## src/rtl/match_controller.sv

```systemverilog
// match_controller: sequences a two-player match around the BCD point
// accumulator. Converts goal levels into single-cycle count pulses, runs the
// serve / play / score-hold sequence, detects the win condition and drives the
// ball enable, serve direction and winner indication.

module match_controller #(
   parameter int WIN_SCORE    = 10,
   parameter int SERVE_CYCLES = 50000000,
   parameter int HOLD_CYCLES  = 25000000
) (
   input  logic       clk2,
   input  logic       rst_n,
   input  logic       start,
   input  logic       pause,
   input  logic       goal1,
   input  logic       goal2,
   output logic       count1,
   output logic       count2,
   output logic       clear_scores,
   output logic       ball_run,
   output logic       serve_dir,
   output logic [1:0] winner,
   output logic [2:0] state
);

   // One timer serves both the serve delay and the score hold, so it is sized
   // for the longer of the two reload values.
   localparam int MAX_CYCLES = (SERVE_CYCLES > HOLD_CYCLES) ? SERVE_CYCLES : HOLD_CYCLES;
   localparam int TW         = (MAX_CYCLES > 1) ? $clog2(MAX_CYCLES) : 1;

   localparam logic [TW-1:0] SERVE_LOAD = TW'(SERVE_CYCLES - 1);
   localparam logic [TW-1:0] HOLD_LOAD  = TW'(HOLD_CYCLES - 1);
   localparam logic [6:0]    WIN_VAL    = 7'(WIN_SCORE);

   typedef enum logic [2:0] {
      IDLE      = 3'd0,
      SERVE     = 3'd1,
      PLAY      = 3'd2,
      SCORED    = 3'd3,
      GAME_OVER = 3'd4
   } state_t;

   state_t        state_r;
   logic [TW-1:0] timer;
   logic [6:0]    s1;
   logic [6:0]    s2;

   logic start_q;
   logic goal1_q;
   logic goal2_q;
   logic start_rise;
   logic goal1_rise;
   logic goal2_rise;

   // Input history is captured every cycle regardless of state, so a level
   // that was already high when a state is entered never looks like a new edge.
   always_ff @(posedge clk2 or negedge rst_n) begin
      if (!rst_n) begin
         start_q <= 1'b0;
         goal1_q <= 1'b0;
         goal2_q <= 1'b0;
      end else begin
         start_q <= start;
         goal1_q <= goal1;
         goal2_q <= goal2;
      end
   end

   assign start_rise = start & ~start_q;
   assign goal1_rise = goal1 & ~goal1_q;
   assign goal2_rise = goal2 & ~goal2_q;

   // Match sequencer: state, timer, internal scores and all registered pulses
   // and indications live here; pulses default low so each lasts one cycle.
   always_ff @(posedge clk2 or negedge rst_n) begin
      if (!rst_n) begin
         state_r      <= IDLE;
         timer        <= '0;
         s1           <= '0;
         s2           <= '0;
         count1       <= 1'b0;
         count2       <= 1'b0;
         clear_scores <= 1'b0;
         serve_dir    <= 1'b0;
         winner       <= 2'b00;
      end else begin
         count1       <= 1'b0;
         count2       <= 1'b0;
         clear_scores <= 1'b0;

         case (state_r)
            IDLE, GAME_OVER: begin
               if (start_rise) begin
                  state_r      <= SERVE;
                  clear_scores <= 1'b1;
                  s1           <= '0;
                  s2           <= '0;
                  winner       <= 2'b00;
                  timer        <= SERVE_LOAD;
               end
            end

            SERVE: begin
               if (!pause) begin
                  if (timer == '0) begin
                     state_r <= PLAY;
                  end else begin
                     timer <= timer - 1'b1;
                  end
               end
            end

            PLAY: begin
               if (!pause) begin
                  if (goal1_rise && goal2_rise) begin
                     state_r <= SERVE;
                     timer   <= SERVE_LOAD;
                  end else if (goal1_rise) begin
                     state_r   <= SCORED;
                     count1    <= 1'b1;
                     s1        <= (s1 < WIN_VAL) ? s1 + 7'd1 : s1;
                     serve_dir <= 1'b1;
                     timer     <= HOLD_LOAD;
                  end else if (goal2_rise) begin
                     state_r   <= SCORED;
                     count2    <= 1'b1;
                     s2        <= (s2 < WIN_VAL) ? s2 + 7'd1 : s2;
                     serve_dir <= 1'b0;
                     timer     <= HOLD_LOAD;
                  end
               end
            end

            SCORED: begin
               if (timer == '0) begin
                  if (s1 == WIN_VAL) begin
                     state_r <= GAME_OVER;
                     winner  <= 2'b01;
                  end else if (s2 == WIN_VAL) begin
                     state_r <= GAME_OVER;
                     winner  <= 2'b10;
                  end else begin
                     state_r <= SERVE;
                     timer   <= SERVE_LOAD;
                  end
               end else begin
                  timer <= timer - 1'b1;
               end
            end

            default: begin
               state_r <= IDLE;
            end
         endcase
      end
   end

   assign ball_run = (state_r == PLAY) & ~pause;
   assign state    = state_r;

endmodule

```

## config.mk

```make
export PLATFORM = ihp-sg13g2
export DESIGN_NAME = match_controller
export DESIGN_NICKNAME = d
export VERILOG_FILES = /design/src/rtl/match_controller.sv
export SDC_FILE = /design/constraint.sdc
export NUM_CORES = 1
export LEC_CHECK = 0
export CAP_MARGIN = 20
export CORE_MARGIN = 20
export CORE_UTILIZATION = 25
export DETAILED_ROUTE_END_ITERATION = 10
export DONT_BUFFER_PORTS = 1
export GPL_ROUTABILITY_DRIVEN = 0
export MAX_ROUTING_LAYER = Metal4
export PLACE_DENSITY = 0.38
export SYNTH_ARGS = -nofsm -noshare
export SYNTH_HDL_FRONTEND = slang
export SYNTH_SLANG_ARGS = --single-unit
```

## constraint.sdc

```tcl
create_clock -name clk2 -period 1.5 [get_ports clk2]
set_input_delay 0.15 -clock clk2 [delete_from_list [all_inputs] [get_ports clk2]]
set_output_delay 0.15 -clock clk2 [all_outputs]
set_load 0.01 [all_outputs]
```

# After elaboration in Yosys (flattened, before gate mapping)
# Cells that the tools add are included.
[classes]
add_sub_neg = 3
multipliers = 0
n_div = 0
n_lt_le_gt_ge = 2
eq_ne = 22
n_shift = 0
n_mux = 52
bitwise_logic = 9
n_reduce_logical = 14
[ops]
columns = ["cell", "count"]
rows = [
  ["$mux W26", 10],
  ["$pmux W26 S4", 1],
  ["$mux W7", 10],
  ["$mux W3", 10],
  ["$pmux W7 S2", 2],
  ["$logic_not A26 Y1", 1],
  ["$sub A26 B1 Y26 const B", 1],
  ["$ne A2 B2 Y1 const B", 12],
  ["$add A7 B1 Y7 const B", 2],
  ["$eq A7 B4 Y1 const B", 2],
  ["$lt A7 B4 Y1 const B", 2],
  ["$mux W1", 13],
  ["$pmux W3 S4", 1],
  ["$reduce_and A6 Y1", 2],
  ["$ne A3 B3 Y1 const B", 3],
  ["$mux W2", 4],
  ["$reduce_and A4 Y1", 2],
  ["$reduce_and A8 Y1", 1],
  ["$reduce_and A7 Y1", 1],
  ["$eq A3 B2 Y1 const B", 2],
  ["$reduce_bool A2 Y1", 3],
  ["$not A1 Y1", 5],
  ["$and A1 B1 Y1", 4],
  ["$ne A4 B4 Y1 const B", 1],
  ["other kinds (7)", 7],
]
[totals]
regBits = 52
latch_bits = 0
ram_bits = 0
mem_bits_ro = 0
output_inout_bits = 10
memories = 0

# Logic depth before layout (Yosys ltp)
[logic_depth]
word_depth = 7
ltp_mapped = 9

# Worst setup path after synthesis
# OpenSTA, ideal clock, no wires.
[synth_path]
path_kind = "register to register"
start = "register timer[0]"
end = "register timer[13]"
setup_ps = 130
arrival_ps = 1280
required_time_ps = 1370
setup_slack_ps = 90
stages_incl_launch_ff = 9
path_buffers = 2
path_cell_list = "dfrbpq_1 -> nor4_1 -> nand4_1 -> buf_1 -> or2_1 -> buf_4 -> o21ai_1 -> a21oi_2 -> a22oi_1"
[synth_via]
elab_chain_len = 4
[synth_rtl]
columns = ["element", "line", "rtl"]
rows = [
  ["from (decl)", "44", "logic [TW-1:0] timer;"],
  ["from (signal assigned)", "108", "timer <= timer - 1'b1;"],
  ["from (signal assigned)", "147", "timer <= timer - 1'b1;"],
  ["$sub A26 B1 Y26", "108, 147", ""],
  ["$mux W26", "105", "if (timer == '0) begin"],
  ["$mux W26", "104", "if (!pause) begin"],
  ["$pmux W26 S4", "91", "case (state_r)"],
]
# Several ways; a longest one is shown, not always the timed one. The select of a mux whose other input is x is not followed.
# A chain may end at the register's enable or synchronous reset.

# Final worst setup path
[layout_path]
start = "register timer[1]"
end = "register timer[17]"
# The elaborated chain is that of the path after synthesis.

==> impl_metrics.env <==
export IMPL_syn_area_mm2=0.00503
export IMPL_outcome="finished clean"
export IMPL_antenna_found_initial=0
export IMPL_area_growth_pct=13.5
export IMPL_synth_ff_type="dfrbpq_1"
export IMPL_multi_input_area_mm2=0.00228
export IMPL_layout_drive_gt1_share_pct=8.72
export IMPL_ys_types=29
export IMPL_wl_metal3_um=5410
export IMPL_synth_compound_area_share_pct=19.7
export IMPL_grt_overflow_total=0
export IMPL_taps=0
export IMPL_fillers=1337
export IMPL_fin_nets=394
export IMPL_yosysTopAreaCell="dfrbpq_1"
export IMPL_core_area_mm2=0.0193
export IMPL_seq_area_frac_synth_pct=50.6
export IMPL_fin_skew_ns=0.00480
export IMPL_row_count=36
export IMPL_layout_area_seq_mm2=0.00255
export IMPL_synth_mux_area_share_pct=0.721
export IMPL_avgSynthCellArea_um2=15.4
export IMPL_wl_metal4_um=91
export IMPL_maxCapViolCount=0
export IMPL_ys_ff_latch=52
export IMPL_power_leakage_nw=862
export IMPL_metal2_length_um=5600
export IMPL_grt_max_degree=53
export IMPL_synthTopCellsByCount="dfrbpq_1 (52), o21ai_1 (44), a21oi_1 (34), inv_1 (27), nand2_1 (27)"
export IMPL_syn_inst=327
export IMPL_dr_first_iter_drc_count=86
export IMPL_wl_per_cell_um=28.4
export IMPL_syn_nets=333
export IMPL_htreeDepth=3
export IMPL_port_buffers=0
export IMPL_ff2ff_path_depth=9
export IMPL_die_h_um=182
export IMPL_dpl_instance_area_mm2=0.00533
export IMPL_peakVddDrop_uv=12100
export IMPL_cts_tree="done"
export IMPL_yosysWarnings=1
export IMPL_vias_per_cell=6.42
export IMPL_stdcell_area_mm2=0.00571
export IMPL_synth_comb_area_leader="simple AND/OR/NAND/NOR gates"
export IMPL_power_density_mw_per_mm2=764
export IMPL_cts_sinks=52
export IMPL_firstDrtPassIters=4
export IMPL_initial_core_util_pct=26.1
export IMPL_wirelength_um=11100
export IMPL_crit_required_ns=1.56
export IMPL_critPathArrivalTime_ns=1.44
export IMPL_crit_path_end_kind="flop"
export IMPL_setup_violations=0
export IMPL_path_clk_slew_ns=0.04
export IMPL_cpMaxStageDelayCell="dfrbpq_1"
export IMPL_numCtsBuffers=9
export IMPL_crit_path_cell_trace="nor4_2 > nand4_1 > buf_2 > buf_1 > nor2_1 > buf_2 > nand2_1 > o21ai_1 > a22oi_1"
export IMPL_drtAntennaViolNets=0
export IMPL_slew_viol_final=0
export IMPL_hpwl_um=7990
export IMPL_grt_pass1_wl_um=17500
export IMPL_yosys_area_top_type_share_pct=50.6
export IMPL_clk_insertion_delay_late_ns=0.18
export IMPL_tns_ns=0
export IMPL_finalCritPeriodShare_pct=92.2
export IMPL_relSlewSlack_pct=89.0
export IMPL_critical_path_startpoint_type="flop"
export IMPL_num_io_pins=16
export IMPL_min_path_type="input port to asynchronous set/reset pin"
export IMPL_die_area_mm2=0.0331
export IMPL_root_buffer="buf_8"
export IMPL_antennaDiodeCount=0
export IMPL_clockBufferDepth=2
export IMPL_first_global_vias=2660
export IMPL_path_common_cell="buf_2"
export IMPL_slowest_delay_ns=0.18
export IMPL_fin_crit_ns=1.38
export IMPL_die_w_um=182
export IMPL_synth_simple_area_share_pct=23.6
export IMPL_drc=0
export IMPL_vias=2505
export IMPL_track_usage_pct=6.50
export IMPL_crit_fanout=6
export IMPL_synth_most_common_cell="dfrbpq_1"
export IMPL_drv_fanout=0
export IMPL_synth_xor_area_share_pct=0.288
export IMPL_hold_viol=0
export IMPL_max_slew_worst_pin_slew_ns=0.276
export IMPL_synthTopCellsByArea="dfrbpq_1 (51%), o21ai_1 (7.9%), a21oi_1 (6.1%), nand2_1 (3.9%), nor3_1 (3.2%)"
export IMPL_crit_type="flop to flop"
export IMPL_fmax_mhz=723
power breakdown:
group / total, W / switching [W] / internal [W]
combinational: 0.00114 / 0.000735 / 0.000409
clock: 0.000830 / 0.000379 / 0.000451
sequential: 0.00239 / 0.000153 / 0.00224
area by class of cell:
type	count	area share, %
Timing Repair Buffer	61	8.80
Clock inverter	4	0.381
Inverter	28	2.70
Sequential cell	52	44.6
Multi-Input combinational cell	236	39.8
Clock buffer	9	3.72
what timing repair did:
item | CTS | global route
resized for setup | 1 | 7
setup buffers | 1 | 5
pin swaps | 2 | 4
endpoints found under the hold margin | 3 | 0
setup endpoints to repair | 11 | 24
hold buffers | 3 | 0
stage by stage:
step	power (W)	setup WS, ns	std cells	hold slack [ns]	utilization, %
finish	0.00437	0.118	390	0.0748	29.7
global route	0.00463	-0.0112	390	0.0839	29.7
CTS	0.00438	0.0347	385	0.0944	29.3
detailed placement	0.00352	-0.0340	368	0.183	27.7
global placement	0.00352	-0.0115	368	0.183	27.7
floorplan	0.00311	0.0903	327	0.182	-
kinds of logic (layout without fill, tap and decap cells):
kind of cell	after synthesis	count (layout)
compound gates	102	102
xor+xnor	1	1
buf+inv	39	102
flops	52	52
mux	2	2
simple gates	131	131
worst max-delay path: cells and delay by family, from the launching register on:
family / cells / cell delay [ns]
and+or+nand+nor: 4 / 0.54
buffers and inverters: 3 / 0.36
DFF: 1 / 0.18
AOI/OAI and AO/OA: 2 / 0.17
flip-flops by register name, summed over array words and instances (netlist names):
register / cells
clear_scores: 1
count1: 1
count2: 1
goal1_q: 1
goal2_q: 1
s1: 7
s2: 7
serve_dir: 1
start_q: 1
state: 3
timer: 26
winner: 2
layout by cell type (no fill, tap or decap), types with 2 or more instances in the layout:
| master | netlist | final |
|---|---|---|
| or3_1 | 2 | 2 |
| a21oi_2 | 2 | 2 |
| nor4_1 | 4 | 2 |
| and2_1 | 15 | 15 |
| buf_8 | 0 | 9 |
| mux2_1 | 2 | 2 |
| buf_2 | 3 | 10 |
| nand3_1 | 6 | 6 |
| dfrbpq_1 | 52 | 52 |
| nand2_2 | 1 | 2 |
| dlygate4sd3_1 | 0 | 3 |
| nor2_1 | 20 | 19 |
| or2_1 | 4 | 4 |
| nor4_2 | 3 | 5 |
| buf_4 | 2 | 2 |
| inv_1 | 27 | 31 |
| nand4_1 | 13 | 13 |
| buf_1 | 6 | 46 |
| o21ai_1 | 44 | 44 |
| nand2_1 | 27 | 26 |
| nor2b_1 | 9 | 9 |
| a21oi_1 | 34 | 34 |
| nor3_1 | 18 | 17 |
| a22oi_1 | 14 | 14 |
| a21o_1 | 7 | 7 |
| nand2b_1 | 7 | 6 |
layer usage:
layer   part of all wire [%]  vias to the layer above  track usage (%)
Metal1                     -                     1315                -
Metal2                    50                     1166             10.8
Metal3                    49                       24             8.21
Metal4                  0.82                        0                0
Metal5                     0                        -                -
path summary, 6_finish.rpt:
kind | startpoint | end | slack (ns)
max | timer[1] | timer[17] | 0.12
min | rst_n | timer[4] | 0.07
max reg2reg | timer[1] | timer[17] | 0.12
min reg2reg | s2[6] | s2[6] | 0.28
max in group asynchronous | rst_n | timer[19] | 1.38
min in group clk2 | goal2 | count2 | 0.15
No activity file was read; power rests on OpenSTA's default activity.
